===== src/rtl/llc_rst_flush_seq.sv =====
// LLC reset/flush sequencer.
// Walks every LLC set. The reset sweep invalidates whole sets. The flush sweep
// reads each set, evicts the selected lines one by one over a valid/ready
// handshake, and invalidates each line once its evict has been accepted.
//
// state       | meaning
// ------------+-----------------------------------------------------------
// IDLE        | no sweep running
// RST_WALK    | invalidate all ways of walk_set, one set per cycle
// FL_RD       | issue the tag/state read for walk_set
// FL_LOOKUP   | read data valid: capture tags, build the pending mask
// FL_SCAN     | pick the lowest pending way, or move on when none is left
// FL_EVICT    | evict request held until memory accepts it
// FL_INV      | invalidate the evicted way and drop it from the mask
// FL_NEXT     | advance to the next set, or finish after the last set
module llc_rst_flush_seq #(
    parameter int SET_BITS = 8,
    parameter int WAYS     = 16,
    parameter int WAY_BITS = 4,
    parameter int TAG_BITS = 14
) (
    input  logic                         clk,
    input  logic                         rst,
    input  logic                         start_rst,
    input  logic                         start_flush,
    input  logic                         flush_all,
    output logic                         rd_set_en,
    output logic [SET_BITS-1:0]          walk_set,
    input  logic [2*WAYS-1:0]            states_buf,
    input  logic [WAYS*TAG_BITS-1:0]     tags_buf,
    output logic                         evict_valid,
    input  logic                         evict_ready,
    output logic [TAG_BITS+SET_BITS-1:0] evict_addr,
    output logic [WAY_BITS-1:0]          evict_way,
    output logic                         wr_inv_way,
    output logic                         wr_inv_set,
    output logic                         rst_stall,
    output logic                         flush_stall,
    output logic                         done
);

    typedef enum logic [2:0] {
        S_IDLE, S_RST_WALK, S_FL_RD, S_FL_LOOKUP,
        S_FL_SCAN, S_FL_EVICT, S_FL_INV, S_FL_NEXT
    } state_t;

    localparam logic [SET_BITS-1:0] SET_ONE  = SET_BITS'(1);
    localparam logic [SET_BITS-1:0] SET_LAST = '1;

    state_t                         r_state;
    logic [SET_BITS-1:0]            r_walk_set;
    logic                           r_done;
    logic                           r_fl_all;
    logic                           r_rst_pend;
    logic                           r_go;
    logic [WAYS-1:0]                r_mask;
    logic [WAYS*TAG_BITS-1:0]       r_tags;
    logic [WAY_BITS-1:0]            r_evict_way;
    logic [TAG_BITS+SET_BITS-1:0]   r_evict_addr;

    state_t                         w_state_nxt;
    logic [SET_BITS-1:0]            w_walk_nxt;
    logic                           w_done_nxt;
    logic                           w_rst_pend_nxt;
    logic                           w_capture;
    logic                           w_load_evict;
    logic                           w_clr_bit;
    logic                           w_latch_fl;
    logic [WAYS-1:0]                w_pend;
    logic [WAY_BITS-1:0]            w_sel_way;
    logic                           w_sel_hit;
    logic [TAG_BITS-1:0]            w_sel_tag;

    // Lines to evict: valid and either dirty or the sweep evicts every valid line.
    always_comb begin
        w_pend = '0;
        for (int w = 0; w < WAYS; w++) begin
            w_pend[w] = states_buf[2*w+1] & (states_buf[2*w] | r_fl_all);
        end
    end

    // Lowest pending way wins.
    always_comb begin
        w_sel_way = '0;
        w_sel_hit = 1'b0;
        for (int w = WAYS - 1; w >= 0; w--) begin
            if (r_mask[w]) begin
                w_sel_way = WAY_BITS'(w);
                w_sel_hit = 1'b1;
            end
        end
    end

    assign w_sel_tag = r_tags[int'(w_sel_way)*TAG_BITS +: TAG_BITS];

    // Next-state, walk index and one-cycle strobes; a reset request aborts a flush.
    always_comb begin
        w_state_nxt    = r_state;
        w_walk_nxt     = r_walk_set;
        w_done_nxt     = 1'b0;
        w_rst_pend_nxt = r_rst_pend;
        w_capture      = 1'b0;
        w_load_evict   = 1'b0;
        w_clr_bit      = 1'b0;
        w_latch_fl     = 1'b0;
        rd_set_en      = 1'b0;
        wr_inv_set     = 1'b0;
        wr_inv_way     = 1'b0;
        evict_valid    = 1'b0;
        case (r_state)
            S_IDLE: begin
                if (start_rst) begin
                    w_state_nxt = S_RST_WALK;
                    w_walk_nxt  = '0;
                end else if (start_flush) begin
                    w_state_nxt = S_FL_RD;
                    w_walk_nxt  = '0;
                    w_latch_fl  = 1'b1;
                end
            end
            S_RST_WALK: begin
                // r_go holds off the first invalidate until reset has been released.
                wr_inv_set = r_go;
                if (start_rst) begin
                    w_walk_nxt = '0;
                end else if (r_go) begin
                    w_walk_nxt = r_walk_set + SET_ONE;
                    if (r_walk_set == SET_LAST) begin
                        w_state_nxt = S_IDLE;
                        w_done_nxt  = 1'b1;
                    end
                end
            end
            S_FL_RD: begin
                rd_set_en   = 1'b1;
                w_state_nxt = S_FL_LOOKUP;
            end
            S_FL_LOOKUP: begin
                w_capture   = 1'b1;
                w_state_nxt = S_FL_SCAN;
            end
            S_FL_SCAN: begin
                if (w_sel_hit) begin
                    w_load_evict = 1'b1;
                    w_state_nxt  = S_FL_EVICT;
                end else begin
                    w_state_nxt = S_FL_NEXT;
                end
            end
            S_FL_EVICT: begin
                evict_valid = 1'b1;
                if (evict_ready) begin
                    w_state_nxt = S_FL_INV;
                end else if (start_rst) begin
                    w_rst_pend_nxt = 1'b1;
                end
            end
            S_FL_INV: begin
                wr_inv_way  = 1'b1;
                w_clr_bit   = 1'b1;
                w_state_nxt = S_FL_SCAN;
            end
            S_FL_NEXT: begin
                w_walk_nxt = r_walk_set + SET_ONE;
                if (r_walk_set == SET_LAST) begin
                    w_state_nxt = S_IDLE;
                    w_done_nxt  = 1'b1;
                end else begin
                    w_state_nxt = S_FL_RD;
                end
            end
            default: w_state_nxt = S_IDLE;
        endcase
        // Abort: any flush state on a reset request, except FL_EVICT which
        // must first finish its handshake (the request is queued meanwhile).
        if (r_state != S_IDLE && r_state != S_RST_WALK &&
            (start_rst || r_rst_pend) &&
            (r_state != S_FL_EVICT || evict_ready)) begin
            w_state_nxt    = S_RST_WALK;
            w_walk_nxt     = '0;
            w_done_nxt     = 1'b0;
            w_rst_pend_nxt = 1'b0;
            w_capture      = 1'b0;
            w_load_evict   = 1'b0;
            w_clr_bit      = 1'b0;
        end
    end

    // Control state registers.
    always_ff @(posedge clk or negedge rst) begin
        if (!rst) begin
            r_state    <= S_RST_WALK;
            r_walk_set <= '0;
            r_done     <= 1'b0;
            r_rst_pend <= 1'b0;
            r_go       <= 1'b0;
            r_fl_all   <= 1'b0;
        end else begin
            r_state    <= w_state_nxt;
            r_walk_set <= w_walk_nxt;
            r_done     <= w_done_nxt;
            r_rst_pend <= w_rst_pend_nxt;
            r_go       <= 1'b1;
            if (w_latch_fl) r_fl_all <= flush_all;
        end
    end

    // Per-set buffers and the held evict request.
    always_ff @(posedge clk or negedge rst) begin
        if (!rst) begin
            r_mask       <= '0;
            r_tags       <= '0;
            r_evict_way  <= '0;
            r_evict_addr <= '0;
        end else begin
            if (w_capture) begin
                r_mask <= w_pend;
                r_tags <= tags_buf;
            end else if (w_clr_bit) begin
                r_mask[r_evict_way] <= 1'b0;
            end
            if (w_load_evict) begin
                r_evict_way  <= w_sel_way;
                r_evict_addr <= {w_sel_tag, r_walk_set};
            end
        end
    end

    assign walk_set    = r_walk_set;
    assign evict_way   = r_evict_way;
    assign evict_addr  = r_evict_addr;
    assign done        = r_done;
    assign rst_stall   = (r_state == S_RST_WALK);
    assign flush_stall = (r_state != S_IDLE) && (r_state != S_RST_WALK);

endmodule


===== config.mk =====
export PLATFORM = ihp-sg13g2
export DESIGN_NAME = llc_rst_flush_seq
export DESIGN_NICKNAME = d
export VERILOG_FILES = /design/src/rtl/llc_rst_flush_seq.sv
export SDC_FILE = /design/constraint.sdc
export NUM_CORES = 1
export LEC_CHECK = 0
export BUFFER_PORTS_ARGS = -buffer_cell sg13g2_buf_2
export CAP_MARGIN = 20
export CELL_PAD_IN_SITES_DETAIL_PLACEMENT = 0
export CELL_PAD_IN_SITES_GLOBAL_PLACEMENT = 1
export CORE_AREA = 30 30 253 256
export DETAILED_ROUTE_END_ITERATION = 16
export DIE_AREA = 0 0 283 286
export HOLD_SLACK_MARGIN = 0.08
export PLACE_DENSITY = 0.91
export RECOVER_POWER = 25
export SETUP_SLACK_MARGIN = 0.5
export SLEW_MARGIN = 40
export SYNTH_ARGS = -nofsm -noshare
export SYNTH_HDL_FRONTEND = slang
export SYNTH_SLANG_ARGS = --single-unit

===== constraint.sdc =====
create_clock -name clk -period 2.8 [get_ports clk]
set_clock_uncertainty 0.1 [all_clocks]
set_input_delay 0.56 -clock clk [delete_from_list [all_inputs] [get_ports clk]]
set_output_delay 0.56 -clock clk [all_outputs]
set_load 0.02 [all_outputs]

==> results of run 1 <==
per-stage QoR:
stage / cell area, um2 / worst slack (ns)
4_1_cts: 29200 / 0.706
2_1_floorplan: 24000 / 1.09
5_1_grt: 29100 / 0.537
6_report: 29100 / 0.720
3_5_place_dp: 27100 / 0.462
3_3_place_gp: 27100 / 0.524
path summary, 6_finish.rpt:
kind | from | to | slack, ns | depth (start not counted)
worst min-delay path | r_tags[87] | r_tags[87] | 0.21 | 1
worst max register to register | r_mask[7] | evict_addr[21] | 0.72 | 9
min in group asynchronous | rst | r_tags[189] | 0.49 | 1
worst max-delay path | r_mask[7] | evict_addr[21] | 0.72 | 9
max in group asynchronous | rst | r_tags[64] | 1.20 | 5
worst min register to register | r_tags[87] | r_tags[87] | 0.21 | 1
synthesized netlist by cell type, types with 3 or more instances:
master	count	share of area (%)
nor2_1	34	1.0
dfrbpq_1	281	57
a22oi_1	38	1.7
nand2b_1	7	0.26
nor3_1	8	0.30
o21ai_1	66	2.5
mux2_1	357	27
nand4_1	6	0.27
nor4_1	3	0.14
buf_2	17	0.64
and2_1	8	0.30
buf_8	7	0.69
buf_4	4	0.24
nor3_2	3	0.20
and4_1	3	0.18
a21oi_1	10	0.38
or2_1	4	0.15
nand3b_1	4	0.21
mux4_1	5	0.79
nand3_1	48	1.8
inv_1	10	0.23
buf_1	49	1.5
nor2b_1	3	0.11
nand2_1	47	1.4
layer usage:
layer / up-vias / routed length [um] / global-route usage, %
Metal1: 4801 / - / -
Metal2: 4432 / 30200 / 21.9
Metal3: 163 / 27300 / 15.3
Metal4: 0 / 892 / 0.0691
Metal5: - / 0 / 0
registers in the layout (all words and copies together) (netlist names):
signal      count
evict_way       4
walk_set        8
r_go            1
r_mask         16
evict_addr     22
r_fl_all        1
r_rst_pend      1
r_tags        224
done            1
r_state         3
cell usage in the layout (no fill, tap or decap), drive strengths merged:
master | synthesis | final
a21o | 2 | 2
a21oi | 10 | 10
a221oi | 1 | 1
a22oi | 38 | 38
and2 | 8 | 8
and3 | 1 | 1
and4 | 3 | 3
buf | 77 | 492
dfrbpq | 281 | 281
inv | 10 | 11
mux2 | 357 | 357
mux4 | 5 | 5
nand2 | 48 | 48
nand2b | 7 | 7
nand3 | 48 | 48
nand3b | 4 | 4
nand4 | 6 | 6
nor2 | 36 | 36
nor2b | 3 | 3
nor3 | 11 | 11
nor4 | 4 | 4
o21ai | 66 | 66
or2 | 4 | 4
or3 | 1 | 1
or4 | 1 | 1
tiehi | 1 | 1
report_power, final:
part / internal (mW) / switching, mW / total, mW
sequential: 5.61 / 0.0713 / 5.69
combinational: 0.364 / 0.314 / 0.678
clock: 2.36 / 1.18 / 3.54
worst reg2reg max path, stage delays in order, from the launching register on:
cell and delay [ns]:
dfrbpq_1 0.20, nor4_1 0.31, o21ai_1 0.20, nand2_2 0.16, buf_4 0.17, buf_1 0.22
mux2_1 0.22, mux2_1 0.18, a22oi_1 0.11, nand3_1 0.08
cells by family after synthesis:
family / after synthesis
mux: 362
simple gates: 185
flops: 281
other cells: 1
compound gates: 117
buf+inv: 87
cell type report:
type                            count  area share, %
Clock inverter                      1         0.0187
Timing Repair Buffer              442           13.0
Clock buffer                       50           7.11
Tie cell                            1         0.0249
Multi-Input combinational cell    664           32.4
Inverter                           10          0.187
Sequential cell                   281           47.2
==> out/qor.csv, run 1 <==
stage,metric,value,unit
worst_setup_path,"Data arrival, critical path",2.15,ns
global_routing,total global routing track utilization,9.14,%
placement,I/O Buffers,302,
detailed_routing,Final Routed Wirelength,58500,um
global_routing,global-route wire length before repair,82100,um
cts,maximum count of clock buffers along a single path,3,
worst_setup_path,Worst Setup Path Type,reg2reg,
sta,Final period util,74.3,%
floorplanning,Well-Tap Cells,0,
global_routing,largest net degree at the start of global routing,9,
detailed_routing,DRC errors left,0,
logic_synthesis,simple-gate portion of the synthesized area,6.80,%
worst_setup_path,most prevalent standard cell on the critical path,mux2_1,
power_and_ir_drop,worst voltage drop across the vdd grid,15.9,mV
floorplanning,Die Area,80900,um2
power_and_ir_drop,static leakage power,1520,nW
logic_synthesis,cell area after technology mapping,24000,um2
placement,detailed placement HPWL,48400,um
logic_synthesis,synthesized netlist cell count,1033,
detailed_routing,routed via count divided by cell count,6.48,
worst_setup_path,critical path buffer and inverter count,2,
logic_synthesis,complex-gate fraction of the synthesized area,4.76,%
logic_synthesis,dominant combinational cell family by area after synthesis,multiplexers,
logic_synthesis,Avg Inst Size Synth,23.2,um2
sta,final worst hold slack,0.213,ns
sta,remaining max-slew budget at the tightest pin,82.0,%
logic_synthesis,Syn. warnings,1,
worst_setup_path,"critical path fanouts, max",8,
logic_synthesis,xor and xnor fraction of the mapped netlist area,0,%
logic_synthesis,proportion of synthesized chip area in sequential cells,57.4,%
power_and_ir_drop,total design power,9.90,mW
cts,cts hold-fix bufs,0,
hold_path,worst hold path class,reg2reg,
sta,time the final worst path needs with I/O delays and setup,2.08,ns
cts,H-tree Lvls,3,
cells_and_area,sequential cell area,13800,um2
cells_and_area,number of diodes,0,
cts,number of CTS-inserted buffers,45,
logic_synthesis,multiplexer share of the synthesized area,27.8,%
floorplanning,starting density of the core,48.3,%
floorplanning,standard-cell rows,59,
worst_setup_path,Startpoint Class,flip-flop,
sta,number of max-fanout violations in the final report,0,
worst_setup_path,family with the most delay on the worst path,simple AND/OR/NAND/NOR gates,
detailed_routing,vias after detailed routing,9396,
cts,Clock Tree Root,buf_8,
run_status,result of the run,"finished, final reports clean",
detailed_routing,DRT iter0 DRCs,506,
cells_and_area,post-synthesis to final-layout area growth,21.4,%
cts,CTS tree,done,
detailed_routing,antenna-violating nets left,0,
logic_synthesis,distinct cell type count after synthesis,33,
sta,"Hold Violations, Final",0,
placement,routability congestion estimate,0.580,
cts,clk sinks,281,
sta,max-slew violation count,0,
sta,Least-Margin Pin Slew,0.452,ns
detailed_routing,iteration count of the initial detailed-routing pass,4,
cts,Clock Latency Late Sink,0.31,ns
worst_setup_path,maximum single-stage delay on the critical path,0.31,ns
floorplanning,floorplan die width,283,um
cells_and_area,layout cell share with drive strength beyond 1,25.3,%
cells_and_area,final core occ,58.7,%
job,max-cap violation count,0,
floorplanning,Die Height,286,um
sta,Max Clk Rate,481,MHz
worst_setup_path,CP Capture Type,flip-flop,
cells_and_area,Finished Layout Cells,1449,
sta,Setup TNS Final,0,ns
floorplanning,placeable core region,49700,um2
worst_setup_path,cell chain of the critical path,"nor4_1, o21ai_1, nand2_2, buf_4, buf_1, mux2_1, mux2_1, a22oi_1, nand3_1",
cts,number of instances resized during post-cts repair,0,
floorplanning,top-level I/O count,303,
cells_and_area,nets@finish,1707,
power_and_ir_drop,Power Dens Cells,340,nW/um2
placement,# placed instances,1398,
cts,post-CTS clock slew at the launch and capture registers of the worst setup and hold paths,0.03,ns
cts,number of buffers added for setup after CTS,0,
cells_and_area,area of combinational cells with multiple inputs,9440,um2
global_routing,via count of the first global-routing pass,10200,
sta,final setup violation count,0,
logic_synthesis,Synthesized Nets,1295,
logic_synthesis,number of synthesized register bits,281,
worst_setup_path,CP max-delay cell,nor4_1,
global_routing,antenna violations before repair,0,
worst_setup_path,required time at the endpoint of the critical path,2.87,ns
logic_synthesis,"Primary FF master, synth",dfrbpq_1,
global_routing,leftover overflow at the end of global routing,0,
sta,setup repair after global routing missed its margin,false,
cells_and_area,Layout fillers,2450,
detailed_routing,wire length per cell,40.3,um
Power figures use the tool's default switching activity.
==> run 2, diff against run 1 <==
- ABC_AREA: default -> 1
- CORE_AREA: 30 30 253 256 -> 30 30 270 273
- DIE_AREA: 0 0 283 286 -> 0 0 300 303
- PLACE_DENSITY: 0.91 -> 0.87
- clock period: 2.8 -> 2 ns (I/O delays scaled with it)
==> run 2 against run 1 <==
Via count is 22% higher; first-iteration DRC count grew 20%; clock-buffer cell count unchanged; non-clock buffer count increased by 141; synthesized cell count grew 36%; highest routed layer unchanged; critical endpoint is now evict_addr[9]; die area is 12% higher; global-route usage decreased by 0.054 points.
==> out/qor.csv, run 2 <==
stage,metric,value,unit
run_status,result of the run,"finished, final reports clean",
floorplanning,starting density of the core,44.2,%
floorplanning,Die Area,90900,um2
logic_synthesis,synthesized netlist cell count,1405,
cts,CTS tree,done,
placement,I/O Buffers,302,
global_routing,via count of the first global-routing pass,12300,
cells_and_area,most used cells in the layout excluding fill and tap cells,"buf_2, dfrbpq_1, mux2_1",
sta,time the final worst path needs with I/O delays and setup,1.80,ns
detailed_routing,vias after detailed routing,11500,
sta,number of max-fanout violations in the final report,0,
detailed_routing,sum of routed wire segments on Metal2,33400,um
cells_and_area,post-synthesis to final-layout area growth,28.3,%
global_routing,total global routing track utilization,9.08,%
detailed_routing,iteration count of the initial detailed-routing pass,4,
logic_synthesis,cell area after technology mapping,25600,um2
logic_synthesis,distinct cell type count after synthesis,28,
global_routing,global-route wire length before repair,93100,um
power_and_ir_drop,Pint,18.7,mW
logic_synthesis,"Primary FF master, synth",dfrbpq_1,
floorplanning,placeable core region,57900,um2
global_routing,antenna violations before repair,0,
hold_path,worst hold path class,in2reg,
cts,maximum count of clock buffers along a single path,3,
power_and_ir_drop,static leakage power,1820,nW
worst_setup_path,"critical path fanouts, max",6,
sta,Least-Margin Pin Slew,0.298,ns
power_and_ir_drop,sequential share of power,46.5,%
worst_setup_path,Startpoint Class,flip-flop,
detailed_routing,DRT iter0 DRCs,608,
worst_setup_path,Worst Setup Path Type,reg2reg,
cts,Clock Latency Late Sink,0.31,ns
cells_and_area,"commonest non-fill, non-tap cell in the layout",buf_2,
floorplanning,Die Height,303,um
worst_setup_path,"Data arrival, critical path",1.88,ns
placement,routability congestion estimate,0.563,
cells_and_area,top register by number of flip-flops,r_tags,
logic_synthesis,commonest cells in the synthesized netlist,"dfrbpq_1, mux2_1, nand2_1, nand3_1, o21ai_1",
power_and_ir_drop,worst voltage drop across the vdd grid,14.1,mV
detailed_routing,wire length per cell,33.7,um
power_and_ir_drop,Clock power frac,19.6,%
logic_synthesis,cell types with the largest area share after synthesis,"dfrbpq_1, mux2_1, nand3_1, o21ai_1, nand2_1",
sta,"Hold Violations, Final",0,
detailed_routing,routed via count divided by cell count,5.90,
sta,Max Clk Rate,556,MHz
cts,H-tree Lvls,3,
cells_and_area,nets@finish,2208,
detailed_routing,Final Routed Wirelength,65700,um
detailed_routing,antenna-violating nets left,0,
cells_and_area,Largest register FFs,224,
power_and_ir_drop,relative contribution of combinational cells to total power,33.8,%
sta,remaining max-slew budget at the tightest pin,88.1,%
logic_synthesis,cell type contributing the most total cell area after synthesis,dfrbpq_1,
worst_setup_path,CP Capture Type,flip-flop,
logic_synthesis,Synthesized Nets,1667,
cells_and_area,number of diodes,0,
cells_and_area,sequential cell area,13800,um2
floorplanning,floorplan die width,300,um
global_routing,largest net degree at the start of global routing,9,
cts,Clock Tree Root,buf_8,
cells_and_area,layout cell share with drive strength beyond 1,31.3,%
cts,number of CTS-inserted buffers,45,
floorplanning,standard-cell rows,64,
power_and_ir_drop,Sw Share,26.7,%
placement,detailed placement HPWL,53400,um
logic_synthesis,Avg Inst Size Synth,18.2,um2
cells_and_area,area of combinational cells with multiple inputs,10000,um2
global_routing,leftover overflow at the end of global routing,0,
sta,Final period util,89.9,%
sta,final setup violation count,0,
floorplanning,Well-Tap Cells,0,
detailed_routing,DRC errors left,0,
sta,max-slew violation count,0,
sta,final worst hold slack,0.164,ns
cts,clk sinks,281,
power_and_ir_drop,Power Dens Cells,774,nW/um2
logic_synthesis,proportion of synthesized chip area in sequential cells,53.7,%
detailed_routing,WL Metal4,1330,um
logic_synthesis,Syn. warnings,1,
worst_setup_path,required time at the endpoint of the critical path,2.08,ns
logic_synthesis,area share of the leading cell type in the synthesized netlist,53.7,%
logic_synthesis,number of synthesized register bits,281,
cells_and_area,Layout fillers,3104,
logic_synthesis,leading cell type by number of instances after synthesis,dfrbpq_1,
job,max-cap violation count,0,
sta,Setup TNS Final,0,ns
cts,post-CTS clock slew at the launch and capture registers of the worst setup and hold paths,0.03,ns
cells_and_area,final core occ,56.8,%
detailed_routing,Metal3 wirelength from detailed routing,31000,um
sta,setup repair after global routing missed its margin,true,
power_and_ir_drop,Switching Power,6.80,mW
floorplanning,top-level I/O count,303,
run 2: cell types whose count changed after synthesis, sizes merged, moves of 5 or more:
cell and delta:
mux2 -162, nand3 +99, o21ai +80, a21oi +71, and2 -8, nand2 +151
buf +12, mux4 -5, nor2 +69, a22oi -37, inv +104, nand2b +20
run 2: worst max-delay path, stage by stage, from the launching register on:
cell and delay, ns:
dfrbpq_2 0.18, nor2_2 0.07, nand3_1 0.11, o21ai_1 0.14, buf_1 0.11, nand2_2 0.11, buf_8 0.13, buf_16 0.08
buf_16 0.07, o21ai_1 0.09, nand2b_2 0.10, nand3_1 0.15, nand3_1 0.11, nand3_1 0.09
run 2: area by class of cell:
cell class / instances / area share, %
Sequential cell: 281 / 41.9
Multi-Input combinational cell: 920 / 30.5
Timing Repair Buffer: 583 / 19.2
Clock buffer: 50 / 6.30
Inverter: 114 / 2.06
Tie cell: 1 / 0.0221
Clock inverter: 1 / 0.0165
run 2: cells by family (layout without fill, tap and decap cells):
group	Yosys count	count (layout)	synth area share, %
buf+inv	203	748	7.75
compound gates	228	228	8.08
mux	195	195	13.8
simple gates	497	497	16.6
other cells	1	1	0.0283
flops	281	281	53.7
run 2: what timing repair did:
action,CTS,global route
gates resized for setup,93,128
endpoints found under the setup margin,260,260
cloned,0,0
pin swaps,51,53
setup buffers,47,28
hold buffers,0,0
run 2: power groups by stage:
stage	registers, mW	clock network (mW)	logic [mW]
after floorplan	11.6	0	5.44
after global placement	11.8	0	7.08
after detailed placement	11.9	0	7.20
after CTS	11.9	5.03	7.91
after global routing	12.0	5.23	9.39
final	11.8	5.00	8.61
run 2: through the flow:
| stage | area, um2 | std cells | worst slack [ns] | power [mW] |
|---|---|---|---|---|
| finish | 32900 | 1950 | 0.202 | 25.5 |
| global route | 32900 | 1950 | 0.0862 | 26.7 |
| CTS | 31900 | 1922 | 0.223 | 24.8 |
| detailed placement | 28900 | 1824 | 0.113 | 19.1 |
| global placement | 28900 | 1824 | 0.148 | 18.9 |
| floorplan | 25600 | 1405 | 0.478 | 17.1 |
run 2: worst paths after layout:
check	from	to	slack, ns	cells past startpoint
max in group asynchronous	rst	r_tags[77]	0.57	4
setup reg to reg	r_mask[11]	evict_addr[9]	0.20	13
hold / removal	tags_buf[32]	r_tags[32]	0.16	3
hold reg to reg	evict_addr[1]	evict_addr[1]	0.18	2
setup / recovery	r_mask[11]	evict_addr[9]	0.20	13
min in group asynchronous	rst	r_tags[209]	0.58	2
run 2: per-layer routing:
| metal | share of wire, % | track usage, % |
|---|---|---|
| Metal3 | 47 | 15.6 |
| Metal4 | 2.0 | 0.125 |
| Metal2 | 51 | 21.0 |
| Metal5 | 0 | 0 |
